File: config.mk
export PLATFORM = ihp-sg13g2
export DESIGN_NAME = temp_display_sequencer_flat
export DESIGN_NICKNAME = d
export VERILOG_FILES = /design/src/rtl/temp_display_sequencer_if.sv /design/src/rtl/temp_display_sequencer.sv /design/src/flat_wrapper.sv
export SDC_FILE = /design/constraint.sdc
export NUM_CORES = 1
export LEC_CHECK = 0
export BUFFER_PORTS_ARGS = -buffer_cell sg13g2_buf_2
export CAP_MARGIN = 0
export CORE_UTILIZATION = 42
export CTS_CLUSTER_SIZE = 8
export DETAILED_ROUTE_END_ITERATION = 16
export MAX_ROUTING_LAYER = Metal4
export PLACE_DENSITY_LB_ADDON = 0.12
export SLEW_MARGIN = 20
export SYNTH_ARGS = -nofsm -noshare
export SYNTH_HDL_FRONTEND = slang
export SYNTH_SLANG_ARGS = --single-unit
File: constraint.sdc
create_clock -name clk -period 1.09 [get_ports clk]
set_input_delay 0.0545 -clock clk [delete_from_list [all_inputs] [get_ports clk]]
set_output_delay 0.0545 -clock clk [all_outputs]
set_load 0.01 [all_outputs]
File: src/rtl/temp_display_sequencer_if.sv
// Sample handshake plus the four published display character codes of the
// temperature display sequencer; the averaging datapath/register bank side is the master.
interface temp_display_sequencer_if #(
    parameter int DATA_W = 11,
    parameter int CHAR_W = 9
);
    logic signed [DATA_W-1:0] sample;
    logic                     sample_valid;
    logic                     sample_ready;
    logic                     busy;
    logic [CHAR_W-1:0]        signo;
    logic [CHAR_W-1:0]        digito3;
    logic [CHAR_W-1:0]        digito2;
    logic [CHAR_W-1:0]        digito1;
    logic                     update_pulse;
    logic                     ovf;

    modport master (
        output sample, sample_valid,
        input  sample_ready, busy, signo, digito3, digito2, digito1, update_pulse, ovf
    );

    modport slave (
        input  sample, sample_valid,
        output sample_ready, busy, signo, digito3, digito2, digito1, update_pulse, ovf
    );
endinterface

File: src/rtl/temp_display_sequencer.sv
// Converts a signed temperature average to sign/hundreds/tens/units display codes
// via bit-serial double dabble, with leading-zero blanking and atomic publish.
module temp_display_sequencer #(
    parameter int                DATA_W     = 11,
    parameter int                CHAR_W     = 9,
    parameter logic [CHAR_W-1:0] BLANK      = 9'h120,
    parameter logic [CHAR_W-1:0] MINUS      = 9'h12D,
    parameter logic [CHAR_W-1:0] DIGIT_BASE = 9'h130
) (
    input  logic                      clk,
    input  logic                      rst,
    temp_display_sequencer_if.slave   bus
);

    localparam int CNT_W = (DATA_W > 1) ? $clog2(DATA_W) : 1;
    localparam logic [CNT_W-1:0] LAST_BIT = CNT_W'(DATA_W - 1);

    typedef enum logic [1:0] {
        S_IDLE,
        S_CONV,
        S_COMMIT
    } state_e;

    state_e              state_q, state_d;
    logic [CNT_W-1:0]    cnt_q, cnt_d;
    logic [DATA_W-1:0]   mag_q, mag_d;
    logic                neg_q, neg_d;
    logic [15:0]         bcd_q, bcd_d;
    logic [CHAR_W-1:0]   signo_q, signo_d;
    logic [CHAR_W-1:0]   digito3_q, digito3_d;
    logic [CHAR_W-1:0]   digito2_q, digito2_d;
    logic [CHAR_W-1:0]   digito1_q, digito1_d;
    logic                ovf_q, ovf_d;
    logic                update_q, update_d;

    logic                ready;
    logic                sat;
    logic [3:0]          pub_h, pub_t, pub_u;

    // One double-dabble step: correct every digit >= 5, then shift in the next magnitude bit.
    function automatic logic [15:0] bcd_step(input logic [15:0] b, input logic in_bit);
        logic [15:0] adj;
        adj = b;
        for (int i = 0; i < 4; i++) begin
            if (adj[i*4 +: 4] >= 4'd5) adj[i*4 +: 4] = adj[i*4 +: 4] + 4'd3;
        end
        return {adj[14:0], in_bit};
    endfunction

    function automatic logic [CHAR_W-1:0] digit_code(input logic [3:0] d);
        return DIGIT_BASE + CHAR_W'(d);
    endfunction

    assign ready = (state_q == S_IDLE) && !rst;

    always_comb begin : publish_digits
        sat   = (bcd_q[15:12] != 4'd0);
        pub_h = sat ? 4'd9 : bcd_q[11:8];
        pub_t = sat ? 4'd9 : bcd_q[7:4];
        pub_u = sat ? 4'd9 : bcd_q[3:0];
    end

    always_comb begin : next_state
        // NOTE: every target gets its hold value first so no path leaves it unassigned (no latch).
        state_d   = state_q;
        cnt_d     = cnt_q;
        mag_d     = mag_q;
        neg_d     = neg_q;
        bcd_d     = bcd_q;
        signo_d   = signo_q;
        digito3_d = digito3_q;
        digito2_d = digito2_q;
        digito1_d = digito1_q;
        ovf_d     = ovf_q;
        update_d  = 1'b0;

        unique case (state_q)
            S_IDLE: begin
                if (bus.sample_valid && ready) begin
                    neg_d   = bus.sample[DATA_W-1];
                    // Unsigned negate in DATA_W bits so the most negative code maps to its magnitude.
                    mag_d   = bus.sample[DATA_W-1] ? (~bus.sample + 1'b1) : bus.sample;
                    bcd_d   = '0;
                    cnt_d   = '0;
                    state_d = S_CONV;
                end
            end
            S_CONV: begin
                bcd_d = bcd_step(bcd_q, mag_q[DATA_W-1]);
                mag_d = mag_q << 1;
                cnt_d = cnt_q + 1'b1;
                if (cnt_q == LAST_BIT) state_d = S_COMMIT;
            end
            S_COMMIT: begin
                signo_d   = neg_q ? MINUS : BLANK;
                digito3_d = (pub_h == 4'd0) ? BLANK : digit_code(pub_h);
                digito2_d = (pub_h == 4'd0 && pub_t == 4'd0) ? BLANK : digit_code(pub_t);
                digito1_d = digit_code(pub_u);
                ovf_d     = sat;
                update_d  = 1'b1;
                state_d   = S_IDLE;
            end
            default: state_d = S_IDLE;
        endcase
    end

    always_ff @(posedge clk) begin : regs
        // NOTE: state registers use non-blocking assignment so every flop samples pre-edge values.
        if (rst) begin
            state_q   <= S_IDLE;
            cnt_q     <= '0;
            mag_q     <= '0;
            neg_q     <= 1'b0;
            bcd_q     <= '0;
            signo_q   <= BLANK;
            digito3_q <= BLANK;
            digito2_q <= BLANK;
            digito1_q <= BLANK;
            ovf_q     <= 1'b0;
            update_q  <= 1'b0;
        end else begin
            state_q   <= state_d;
            cnt_q     <= cnt_d;
            mag_q     <= mag_d;
            neg_q     <= neg_d;
            bcd_q     <= bcd_d;
            signo_q   <= signo_d;
            digito3_q <= digito3_d;
            digito2_q <= digito2_d;
            digito1_q <= digito1_d;
            ovf_q     <= ovf_d;
            update_q  <= update_d;
        end
    end

    assign bus.sample_ready = ready;
    assign bus.busy         = (state_q != S_IDLE);
    assign bus.signo        = signo_q;
    assign bus.digito3      = digito3_q;
    assign bus.digito2      = digito2_q;
    assign bus.digito1      = digito1_q;
    assign bus.update_pulse = update_q;
    assign bus.ovf          = ovf_q;

endmodule

File: src/flat_wrapper.sv
// flat-port wrapper written by rule: the top's interface ports become plain ports
module temp_display_sequencer_flat 
#(
    parameter int                DATA_W     = 11,
    parameter int                CHAR_W     = 9,
    parameter logic [CHAR_W-1:0] BLANK      = 9'h120,
    parameter logic [CHAR_W-1:0] MINUS      = 9'h12D,
    parameter logic [CHAR_W-1:0] DIGIT_BASE = 9'h130
)
  (clk, rst, bus_sample, bus_sample_valid, bus_sample_ready, bus_busy, bus_signo, bus_digito3, bus_digito2, bus_digito1, bus_update_pulse, bus_ovf);
  temp_display_sequencer_if #(.DATA_W(DATA_W), .CHAR_W(CHAR_W)) bus_i ();
  input  logic clk;
  input  logic rst;
  input wire logic [$bits(bus_i.sample)-1:0] bus_sample;
  input wire logic [$bits(bus_i.sample_valid)-1:0] bus_sample_valid;
  output wire logic [$bits(bus_i.sample_ready)-1:0] bus_sample_ready;
  output wire logic [$bits(bus_i.busy)-1:0] bus_busy;
  output wire logic [$bits(bus_i.signo)-1:0] bus_signo;
  output wire logic [$bits(bus_i.digito3)-1:0] bus_digito3;
  output wire logic [$bits(bus_i.digito2)-1:0] bus_digito2;
  output wire logic [$bits(bus_i.digito1)-1:0] bus_digito1;
  output wire logic [$bits(bus_i.update_pulse)-1:0] bus_update_pulse;
  output wire logic [$bits(bus_i.ovf)-1:0] bus_ovf;
  assign bus_i.sample = bus_sample;
  assign bus_i.sample_valid = bus_sample_valid;
  assign bus_sample_ready = bus_i.sample_ready;
  assign bus_busy = bus_i.busy;
  assign bus_signo = bus_i.signo;
  assign bus_digito3 = bus_i.digito3;
  assign bus_digito2 = bus_i.digito2;
  assign bus_digito1 = bus_i.digito1;
  assign bus_update_pulse = bus_i.update_pulse;
  assign bus_ovf = bus_i.ovf;
  temp_display_sequencer #(.DATA_W(DATA_W), .CHAR_W(CHAR_W), .BLANK(BLANK), .MINUS(MINUS), .DIGIT_BASE(DIGIT_BASE)) u_core (.clk(clk), .rst(rst), .bus(bus_i));
endmodule
Word-level counts from Yosys, hierarchy flattened
Index checks and enable logic that the tools add are counted. Widths: inputs -> output; s select.

Register bits: 72. Output and inout bits: 40. Logic and storage cells: 64.

Add/sub/neg operators: 9. Magnitude comparators: 4. Equality and inequality tests: 5. Mux-type cells: 21. Bitwise operators: 1. Reduce and logical (&&, ||, !) cells: 13.

Operators with widths (count): $mux 4 (8); $pmux 16 s2 (1); $add 9x4->9 const A (3); $mux 11 (2); $pmux 11 s2 (1); $mux 9 (2); $ge 4x3->1 const B (4); $mux 16 (1); $add 4x2->4 const B (3); $add 11x1->11 const B (1); $not 11->11 (1); $logic_not 4->1 (2); $pmux 4 s2 (1); $reduce_and 2->1 (3); $add 4x1->4 const B (1); $eq 4x4->1 const B (1); $mux 2 (2); $pmux 2 s2 (1); $reduce_bool 2->1 (2); $reduce_bool 4->1 (1); $add 3x2->3 const B (1); $logic_and 1x1->1 (3); $mux 3 (1); $eq 2x1->1 const B (1); other kinds (6) (6).

Depth between registers and ports, before layout
Gate-level depths: netlist of run 1.

Word-level depth: 5. Depth in mapped cells: 6. Depth with buffers taken out: 4.

Worst setup path before layout of run 1
Ideal clock, no wire load.

Path kind: flip-flop to flip-flop. From: reg u_core.state_q[0]. To: reg u_core.bcd_q[11]. Arrival: 764 ps. Data required time: 960 ps. Slack: 196 ps. Cell stages (with the launch flop): 7. Buffers on the path: 2. Period minus slack after synthesis: 894 ps. Cells stage by stage: dfrbpq_1 > buf_2 > buf_2 > nand2b_2 > nor4_1 > o21ai_1 > o21ai_1.

Cells in the longest elaborated chain, start to end: 5. Elaborated cells between the ends (all ways): 8. Classes of those cells: eq/ne (2); mux (1); reduce/logical (5).

RTL lines: from (decl) (line temp_display_sequencer.sv:24) `state_e state_q, state_d;`; from (signal assigned) (line temp_display_sequencer.sv:122) `state_q <= state_d;`; $logic_not 2->1 (line temp_display_sequencer.sv:54, temp_display_sequencer.sv:77); $logic_and 1x1->1 (line temp_display_sequencer.sv:54) `assign ready = (state_q == S_IDLE) && !rst;`; $logic_and 1x1->1 (line temp_display_sequencer.sv:79) `if (bus.sample_valid && ready) begin`; $ne 2x2->1 (no source line); $reduce_and 2->1 (no source line); to (signal assigned) (line temp_display_sequencer.sv:114) `bcd_q <= '0;`; to (signal assigned) (line temp_display_sequencer.sv:126) `bcd_q <= bcd_d;`; to (decl) (line temp_display_sequencer.sv:28) `logic [15:0] bcd_q, bcd_d;`.

Parallel ways exist; a longest one is shown, timed or not. A chain may end at the register's enable or synchronous reset.

Worst setup path after layout of run 1
From: reg u_core.state_q[1]. To: reg u_core.mag_q[2].

Cells in the longest elaborated chain, start to end: 5. Elaborated cells between the ends (all ways): 8. Classes of those cells: eq/ne (2); mux (1); reduce/logical (5).

RTL lines: $logic_not 2->1 (line temp_display_sequencer.sv:54, temp_display_sequencer.sv:77); $logic_and 1x1->1 (line temp_display_sequencer.sv:54); $logic_and 1x1->1 (line temp_display_sequencer.sv:79); $ne 2x2->1 (no source line); $reduce_and 2->1 (no source line); to (signal assigned) (line temp_display_sequencer.sv:124) `mag_q <= mag_d;`; to (decl) (line temp_display_sequencer.sv:26) `logic [DATA_W-1:0] mag_q, mag_d;`.

Parallel ways exist; a longest one is shown, timed or not.

==> results of run 1 <==
[worst max-delay path, cell delays in order (launching register included)]
cell	delay, ns
dfrbpq_2	0.22
buf_4	0.11
inv_1	0.08
o21ai_1	0.09
buf_2	0.12
nand3b_1	0.13
o21ai_1	0.12
[area by class of cell]
cell class | count | area (µm²) | share of cell area, %
Clock inverter | 4 | 21.8 | 0.352
Clock buffer | 9 | 131 | 2.11
Sequential cell | 52 | 2550 | 41.2
Tie cell | 70 | 508 | 8.20
Inverter | 13 | 70.8 | 1.14
Multi-Input combinational cell | 239 | 2270 | 36.7
Timing Repair Buffer | 71 | 639 | 10.3
[sequential cells by signal (all words and copies together), names as in the netlist]
| register | cells |
|---|---|
| u_core.bcd_q | 16 |
| u_core.mag_q | 11 |
| u_core.bus.digito1 | 5 |
| u_core.bus.digito2 | 5 |
| u_core.bus.digito3 | 5 |
| u_core.cnt_q | 4 |
| u_core.state_q | 2 |
| u_core.bus.ovf | 1 |
| u_core.bus.signo | 1 |
| u_core.bus.update_pulse | 1 |
| u_core.neg_q | 1 |
[synthesized netlist by cell type (7+ instances only)]
| master | n | area, µm² |
|---|---|---|
| nor2_1 | 30 | 218 |
| a21o_1 | 10 | 127 |
| buf_1 | 29 | 210 |
| xnor2_1 | 7 | 102 |
| a21oi_1 | 26 | 236 |
| inv_1 | 13 | 70.8 |
| nand2b_1 | 7 | 63.5 |
| nand3_1 | 16 | 145 |
| nand4_1 | 7 | 76.2 |
| dfrbpq_1 | 52 | 2550 |
| nand2_1 | 29 | 210 |
| o21ai_1 | 53 | 481 |
| a22oi_1 | 12 | 130 |
[metal layers]
metal   track usage (%)  up-vias
Metal1                -     1373
Metal2             16.8     1102
Metal3             10.1       25
Metal4                0        0
Metal5                -        -
[kinds of logic after synthesis]
family | count (synthesis) | synth area share (%)
simple gates | 127 | 21.9
compound gates | 103 | 19.4
flops | 52 | 49.2
buf+inv | 49 | 6.76
xor+xnor | 8 | 2.24
other cells | 2 | 0.280
mux | 1 | 0.350
[worst paths after layout]
check / start / end / slack, ns / cells after the start
min reg2reg: u_core.bus.digito1[4]$_SDFFE_PP0P_ / u_core.bus.digito1[4]$_SDFFE_PP0P_ / 0.30 / 2
min: bus_sample[6] / u_core.mag_q[6]$_SDFFE_PP0P_ / 0.03 / 3
max reg2reg: u_core.state_q[1]$_SDFFE_PP0P_ / u_core.mag_q[2]$_SDFFE_PP0P_ / 0.09 / 6
max: u_core.state_q[1]$_SDFFE_PP0P_ / u_core.mag_q[2]$_SDFFE_PP0P_ / 0.09 / 6
[stage by stage]
step	worst slack (ns)	power [mW]	area, µm²	instances
after floorplan	0.196	2.90	5680	410
after detailed placement	0.0282	2.99	5980	440
final	0.0917	3.70	6190	458
after global placement	0.0411	2.99	5980	440
after global routing	0.0261	3.84	6190	458
after CTS	0.0146	3.72	6140	453
[where the power goes]
| part | total (mW) | internal (mW) | switching [mW] |
|---|---|---|---|
| logic | 0.309 | 0.117 | 0.192 |
| clock network | 0.724 | 0.316 | 0.408 |
| registers | 2.66 | 2.64 | 0.0264 |
[what timing repair did]
item	in CTS	in global routing
hold buffers	0	0
endpoints found under the setup margin	0	27
setup buffers	0	5
gates resized for setup	0	7
==> results.py, run 1 <==
metrics = {
    "yosys": {
        "synthCells": 342,
        "synth_seq_area_share_pct": 49.2,
        "synthDistinctLibCells": 35,
        "ys_seq_elements": 52,
        "syn_area_um2": 5180,
        "synth_ff_type": "dfrbpq_1",
        "ys_warn_count": 1,
        "synth_area_per_cell_um2": 15.2,
    },
    "floorplan": {
        "die_area_um2": 21300,
        "start_util_pct": 42.8,
        "rows": 29,
        "ios": 54,
        "die_x_um": 146,
        "core_um2": 12100,
        "die_h_um": 146,
        "n_tap_cell": 0,
    },
    "sta": {
        "relSlewSlack_pct": 90.4,
        "finalHoldViolations": 0,
        "fin_crit_sh_pct": 91.6,
        "drv_slew": 0,
        "whs_ns": 0.0341,
        "fanout_violations": 0,
        "fmax_mhz": 1000,
        "skew_ns": 0.00434,
        "max_slew.worst_pin.slew_ns": 0.242,
        "period_needed_ns": 0.998,
        "setup_viol": 0,
        "setup_tns_ns": 0,
        "rsz0062_at_grt": "false",
    },
    "global_routing": {
        "grt-ovfl-total": 0,
        "grt_max_degree": 9,
        "grt.total_usage_pct": 9.07,
        "grt_pass1_vias": 2557,
        "grt_pass1_wl_mm": 15.9,
        "antenna_found_initial": 0,
    },
    "setup_path": {
        "arrival_ns": 1.10,
        "endpoint_kind": "flop",
        "crit_type": "flop to flop",
        "worstPathRequired_ns": 1.19,
        "start_kind": "flop",
        "path_max_fanout": 7,
    },
    "drt": {
        "vias": 2500,
        "first_iter_violations": 180,
        "wl_metal3_mm": 4.47,
        "dr_wl_metal4_um": 118,
        "drcViolationCount": 0,
        "antenna_left": 0,
        "firstDrtPassIters": 6,
        "vias_per_cell": 5.46,
        "wl_per_cell_um": 21.8,
        "top_layer_used": "Metal4",
        "drt-metal2-wl_mm": 5.38,
        "wirelength_mm": 9.97,
    },
    "cts": {
        "clockBufferDepth": 2,
        "clkTransAtPathRegs_ns": 0.05,
        "insertion_delay_ns": 0.23,
        "numClockSinks": 52,
        "htreeDepth": 3,
        "cts_tree": "done",
        "cts_buffers": 9,
        "clockRootBuffer": "buf_4",
    },
    "hold_path": {
        "hold_path.class": "input port to flop",
    },
    "final_layout": {
        "drive_gt1_share_pct": 14.2,
        "fin_nets": 470,
        "fillers": 754,
        "area_growth_pct": 19.5,
        "layout_common_cells": "tiehi (60), o21ai_1 (53), dfrbpq_1 (50)",
        "final_common_cell": "tiehi",
        "antenna_cells": 0,
        "utilization_pct": 51.2,
    },
    "power_and_ir_drop": {
        "ir_drop_uv": 6630,
        "p_per_area_nw_per_um2": 597,
        "power_leakage_nw": 384,
    },
    "job": {
        "max_cap_viol_count": 0,
    },
    "placed_design": {
        "io_buffers": 35,
        "hpwl_mm": 7.60,
        "finalWeightedCongestion": 0.616,
    },
    "outcome": {
        "status": "finished clean",
    },
}
(Power assumes the default switching activity.)
==> run 2, diff against run 1 <==
--- a/config.mk
+++ b/config.mk
@@ -8,6 +8,7 @@
 export BUFFER_PORTS_ARGS = -buffer_cell sg13g2_buf_2
 export CAP_MARGIN = 0
 export CORE_UTILIZATION = 42
+export CTS_BUF_LIST = sg13g2_buf_8 sg13g2_buf_16
 export CTS_CLUSTER_SIZE = 8
 export DETAILED_ROUTE_END_ITERATION = 16
 export MAX_ROUTING_LAYER = Metal4
==> run 2 against run 1 <==
Effect of this change:
- largest cell class unchanged
- clock-buffer cell count unchanged
- combinational power about the same
- core utilization up 0.69 points
- largest power group unchanged
- via count up 0.56%
- clock skew down 0.00084 ns
- register-to-register slack about the same
- total power up 9.9%
- critical path type unchanged
==> results.py, run 2 (synthesis gave the netlist of run 1 again) <==
metrics = {
    "outcome": {
        "status": "finished clean",
    },
    "job": {
        "max_cap_viol_count": 0,
    },
    "final_layout": {
        "layout_common_cells": "tiehi (60), o21ai_1 (53), dfrbpq_1 (50)",
        "drive_gt1_share_pct": 14.4,
        "antenna_cells": 0,
        "area_growth_pct": 21.1,
        "fin_nets": 470,
        "utilization_pct": 51.9,
        "fin_area_um2": 6280,
        "layout.cells.non_filler": 458,
        "fillers": 743,
        "largest-register": "u_core.bcd_q",
        "largestRegisters": "u_core.bcd_q: 16 flops, u_core.mag_q: 11 flops",
        "final_common_cell": "tiehi",
        "largest_register_ffs": 16,
    },
    "global_routing": {
        "antenna_found_initial": 0,
        "grt-ovfl-total": 0,
        "grt_pass1_wl_mm": 15.9,
        "grt_pass1_vias": 2564,
        "grt.total_usage_pct": 9.02,
        "grt_max_degree": 9,
    },
    "floorplan": {
        "die_h_um": 146,
        "die_area_um2": 21300,
        "rows": 29,
        "ios": 54,
        "die_x_um": 146,
        "start_util_pct": 42.8,
        "core_um2": 12100,
        "n_tap_cell": 0,
    },
    "drt": {
        "drt-metal2-wl_mm": 5.35,
        "vias": 2514,
        "antenna_left": 0,
        "firstDrtPassIters": 4,
        "vias_per_cell": 5.49,
        "first_iter_violations": 177,
        "wl_metal3_mm": 4.49,
        "dr_wl_metal4_um": 82,
        "wirelength_mm": 9.93,
        "drcViolationCount": 0,
        "wl_per_cell_um": 21.7,
    },
    "placed_design": {
        "io_buffers": 35,
        "hpwl_mm": 7.60,
        "place_ws_ns": 0.0282,
        "place_inst": 440,
        "finalWeightedCongestion": 0.616,
        "postPlaceCellArea_um2": 5980,
    },
    "sta": {
        "setup_tns_ns": 0,
        "drv_slew": 0,
        "fanout_violations": 0,
        "fin_crit_sh_pct": 91.5,
        "finalHoldViolations": 0,
        "setup_ws_ns": 0.0923,
        "skew_ns": 0.00350,
        "rsz0062_at_grt": "false",
        "setup_viol": 0,
        "relSlewSlack_pct": 90.5,
        "fmax_mhz": 1000,
        "max_slew.worst_pin.slew_ns": 0.237,
        "whs_ns": 0.101,
        "period_needed_ns": 0.998,
    },
    "setup_path": {
        "path_max_fanout": 7,
        "endpoint_kind": "flop",
        "r2r_slack_ns": 0.09,
        "worstPathRequired_ns": 1.12,
        "crit_type": "flop to flop",
        "start_kind": "flop",
        "arrival_ns": 1.03,
    },
    "hold_path": {
        "hold_path.class": "input port to flop",
    },
    "cts": {
        "insertion_delay_ns": 0.17,
        "cts_tree": "done",
        "numClockSinks": 52,
        "clockBufferDepth": 2,
        "clockRootBuffer": "buf_8",
        "htreeDepth": 3,
        "clkTransAtPathRegs_ns": 0.03,
        "cts_buffers": 9,
    },
    "power_and_ir_drop": {
        "p_per_area_nw_per_um2": 647,
        "ir_drop_uv": 10800,
        "power_leakage_nw": 382,
        "finalPower_mw": 4.06,
    },
}
-- run 2: worst paths after layout --
check	start	to	cells after the start
max	u_core.state_q[1]$_SDFFE_PP0P_	u_core.mag_q[2]$_SDFFE_PP0P_	6
min	bus_sample[6]	u_core.mag_q[6]$_SDFFE_PP0P_	3
max reg2reg	u_core.state_q[1]$_SDFFE_PP0P_	u_core.mag_q[2]$_SDFFE_PP0P_	6
min reg2reg	u_core.mag_q[1]$_SDFFE_PP0P_	u_core.mag_q[1]$_SDFFE_PP0P_	2
-- run 2: repair_timing --
item / CTS / global route
gates resized for setup: 0 / 8
endpoints found under the setup margin: 0 / 28
setup buffers: 0 / 5
hold buffers: 0 / 0
-- run 2: worst max-delay path: stages (launching register included) --
cell      delay [ns]
dfrbpq_2        0.21
buf_4           0.11
inv_1           0.08
o21ai_1         0.09
buf_2           0.12
nand3b_1        0.13
o21ai_1         0.12
-- run 2: report_power, final --
part / total, mW / internal, mW / switching, mW
sequential: 2.68 / 2.65 / 0.0265
clock: 1.08 / 0.619 / 0.457
combinational: 0.310 / 0.117 / 0.193
-- run 2: final cells by class --
type | instances | area (µm²) | area share, %
inverters | 13 | 70.8 | 1.13
repair buffers | 71 | 640 | 10.2
clock inverters | 4 | 21.8 | 0.347
multi-input cells | 239 | 2270 | 36.2
clock buffers | 9 | 212 | 3.38
tie cells | 70 | 508 | 8.09
flip-flops and latches | 52 | 2550 | 40.6
-- run 2: layer usage --
metal | part of all wire (%) | up-vias | global-route usage [%]
Metal1 | - | 1375 | -
Metal2 | 54 | 1114 | 16.2
Metal3 | 45 | 25 | 10.4
Metal4 | 0.83 | 0 | 0
Metal5 | 0 | - | -
==> run 3, diff against run 2 <==
--- a/config.mk
+++ b/config.mk
@@ -5,9 +5,10 @@
 export SDC_FILE = /design/constraint.sdc
 export NUM_CORES = 1
 export LEC_CHECK = 0
+export ABC_AREA = 1
 export BUFFER_PORTS_ARGS = -buffer_cell sg13g2_buf_2
 export CAP_MARGIN = 0
-export CORE_UTILIZATION = 42
+export CORE_UTILIZATION = 30
 export CTS_BUF_LIST = sg13g2_buf_8 sg13g2_buf_16
 export CTS_CLUSTER_SIZE = 8
 export DETAILED_ROUTE_END_ITERATION = 16
==> run 3 against run 2 <==
Effect of this change:
- fmax is 0.26% higher
- combinational power up 5%
- worst setup slack improved by 0.0026 ns
- critical endpoint is now u_core.bcd_q[11]$_SDFFE_PP0P_
- core utilization down 14 points
- die area up 24%
- worst hold slack worse by 0.027 ns
- via count decreased by 7.0%
- clock-buffer cell count did not move
- sequential share of layout area is 2.0 points higher
- critical path depth increased by 5
- non-clock buffer count down 2
==> results.py, run 3 <==
metrics = {
    "placed_design": {
        "finalWeightedCongestion": 0.605,
        "io_buffers": 35,
        "hpwl_mm": 7.53,
        "place_ws_ns": 0.0477,
        "postPlaceCellArea_um2": 5680,
    },
    "global_routing": {
        "grt_pass1_wl_mm": 14.9,
        "metal2_usage_pct": 12.0,
        "grt_use_metal3_pct": 8.45,
        "grt-ovfl-total": 0,
        "grt-busiest-layer": "Metal2",
        "grt_max_degree": 9,
        "grt_pass1_vias": 2454,
        "grt.total_usage_pct": 7.05,
        "gr-usage-metal4_pct": 0.243,
        "antenna_found_initial": 0,
    },
    "power_and_ir_drop": {
        "switching_power_mw": 0.714,
        "p_int_mw": 3.39,
        "ir_drop_uv": 4970,
        "p_per_area_nw_per_um2": 686,
        "netSwitchingFraction_pct": 17.4,
        "pwr-share-comb_pct": 7.9,
        "power_leakage_nw": 632,
        "p_clk_share_pct": 26.8,
        "seqPwrFrac_pct": 65.3,
    },
    "cts": {
        "cts_hold_buf": 0,
        "clkTransAtPathRegs_ns": 0.03,
        "htreeDepth": 3,
        "clockBufferDepth": 2,
        "insertion_delay_ns": 0.18,
        "cts_buffers": 9,
        "cts_tree": "done",
        "clockRootBuffer": "buf_8",
        "numClockSinks": 52,
    },
    "setup_path": {
        "r2r_start": "u_core.state_q[1]$_SDFFE_PP0P_",
        "r2r-end": "u_core.bcd_q[11]$_SDFFE_PP0P_",
        "path_max_fanout": 7,
        "arrival_ns": 1.04,
        "r2r_slack_ns": 0.09,
        "endpoint_kind": "flop",
        "start_kind": "flop",
        "worstPathRequired_ns": 1.13,
        "r2r_cells": 11,
        "crit_type": "flop to flop",
    },
    "sta": {
        "period_needed_ns": 0.995,
        "finalHoldViolations": 0,
        "fmax_mhz": 1000,
        "drv_slew": 0,
        "max_slew.worst_pin.slew_ns": 0.239,
        "fin_crit_sh_pct": 91.3,
        "skew_ns": 0.00342,
        "fanout_violations": 0,
        "rsz0062_at_grt": "true",
        "setup_viol": 0,
        "relSlewSlack_pct": 90.5,
        "setup_ws_ns": 0.0949,
    },
    "hold_path": {
        "hold_path.class": "input port to flop",
        "worstHoldEndpoint": "u_core.mag_q[0]$_SDFFE_PP0P_",
        "min-delay-start": "bus_sample[0]",
        "worstHoldPathCells": 3,
    },
    "floorplan": {
        "die_h_um": 163,
        "n_tap_cell": 0,
        "start_util_pct": 30.8,
        "core_um2": 15900,
        "die_x_um": 163,
        "ios": 54,
        "die_area_um2": 26500,
        "rows": 33,
    },
    "drt": {
        "dr_wl_metal4_um": 202,
        "firstDrtPassIters": 4,
        "wl_per_cell_um": 21.2,
        "vias": 2339,
        "drt-metal2-wl_mm": 4.97,
        "wl_metal3_mm": 4.36,
        "vias_per_cell": 5.21,
        "drcViolationCount": 0,
        "first_iter_violations": 124,
        "antenna_left": 0,
        "wirelength_mm": 9.53,
    },
    "yosys": {
        "synthDistinctLibCells": 28,
        "synth_comb_area_leader": "simple AND/OR/NAND/NOR gates",
        "synth-xor-area-share_pct": 0.891,
        "synth-compound-area-share_pct": 17.3,
        "yosys-top-cells-count": "dfrbpq_1 (52), o21ai_1 (45), inv_1 (36), nand2_1 (36), nor2_1 (30)",
        "synthSimpleGateAreaFrac_pct": 19.1,
        "synthCells": 328,
        "yosys.area.top_type": "dfrbpq_1",
        "ys_seq_elements": 52,
        "synth_seq_area_share_pct": 52.1,
        "synth_top_area_share_pct": 52.1,
        "ys_warn_count": 1,
        "synth.mux.area_fraction_pct": 0,
        "synth.most_common_cell": "dfrbpq_1",
        "synth_ff_type": "dfrbpq_1",
        "synthTopCellsByArea": "dfrbpq_1 (52%), o21ai_1 (8.4%), nand2_1 (5.3%), a21oi_1 (5.2%), nor2_1 (4.5%)",
        "syn_area_um2": 4890,
        "synth_area_per_cell_um2": 14.9,
    },
    "final_layout": {
        "largestRegisters": "u_core.bcd_q: 16 flops, u_core.mag_q: 11 flops",
        "largest-register": "u_core.bcd_q",
        "layout_common_cells": "tiehi (60), dfrbpq_1 (50), o21ai_1 (45)",
        "largest_register_ffs": 16,
        "fin_area_um2": 5980,
        "area_growth_pct": 22.3,
        "fin_nets": 461,
        "drive_gt1_share_pct": 16.0,
        "final_common_cell": "tiehi",
        "fillers": 1065,
        "antenna_cells": 0,
    },
    "outcome": {
        "status": "finished clean",
    },
    "job": {
        "max_cap_viol_count": 0,
    },
}
## run 3: layout make-up
type | instances | area, µm² | share of cell area (%)
flip-flops and latches | 52 | 2550 | 42.7
multi-input cells | 203 | 1830 | 30.6
repair buffers | 69 | 608 | 10.2
tie cells | 70 | 508 | 8.50
inverters | 42 | 250 | 4.19
clock buffers | 9 | 212 | 3.55
clock inverters | 4 | 21.8 | 0.364
## run 3: timing repair
item / 4_1_cts / 5_1_grt
hold endpoints to repair: 0 / 0
setup buffers: 0 / 6
setup endpoints to repair: 0 / 34
resized for setup: 0 / 7
## run 3: metrics by stage
| stage | power, mW | hold WS [ns] | std cells | util (%) | TNS (ns) |
|---|---|---|---|---|---|
| detailed placement | 3.01 | 0.254 | 430 | 35.8 | 0 |
| floorplan | 2.92 | 0.142 | 396 | - | -0.0898 |
| global route | 4.27 | 0.0665 | 449 | 37.7 | -0.0179 |
| CTS | 4.13 | 0.0562 | 443 | 37.3 | 0 |
| global placement | 3.01 | 0.253 | 430 | 35.8 | 0 |
| finish | 4.10 | 0.0734 | 449 | 37.7 | 0 |
## run 3: how the worst max path moves through the flow
| stage | start | end | slack [ns] |
|---|---|---|---|
| after global placement | u_core.bcd_q[13]$_SDFFE_PP0P_ | u_core.bus.digito2[1]$_SDFFE_PP0P_ | 0.08 |
| after detailed placement | u_core.state_q[0]$_SDFFE_PP0P_ | u_core.mag_q[5]$_SDFFE_PP0P_ | 0.05 |
| after floorplan | u_core.state_q[0]$_SDFFE_PP0P_ | u_core.bcd_q[3]$_SDFFE_PP0P_ | -0.009 |
| after global routing | u_core.state_q[1]$_SDFFE_PP0P_ | u_core.mag_q[8]$_SDFFE_PP0P_ | -0.007 |
| final | u_core.state_q[1]$_SDFFE_PP0P_ | u_core.bcd_q[11]$_SDFFE_PP0P_ | 0.09 |
| after CTS | u_core.state_q[0]$_SDFFE_PP0P_ | u_core.bcd_q[5]$_SDFFE_PP0P_ | 0.03 |
## run 3: cell families after synthesis
group | Yosys count
XOR/XNOR | 3
buffers and inverters | 71
AO/OA/AOI/OAI | 89
flip-flops | 52
other | 2
AND/OR/NAND/NOR | 111
## run 3: power by group through the flow
stage	clock, mW	sequential [mW]	combinational, mW
after floorplan	0	2.70	0.222
after global routing	1.22	2.68	0.374
final	1.10	2.68	0.325
after CTS	1.15	2.68	0.309
after global placement	0	2.70	0.306
after detailed placement	0	2.70	0.308
## run 3: metal layers
metal | share of wire, % | up-vias
Metal4 | 2.1 | 0
Metal3 | 46 | 41
Metal1 | - | 1281
Metal2 | 52 | 1017
Metal5 | 0 | -
## run 3: critical path, cell delays in order, from the launching register on
cell and delay [ns]:
dfrbpq_2 0.19, inv_1 0.05, nand2_2 0.05, nor2_2 0.04
nand2_2 0.04, inv_2 0.03, nor2_2 0.09, inv_2 0.06
nor2_2 0.09, inv_4 0.05, buf_8 0.09, o21ai_1 0.09
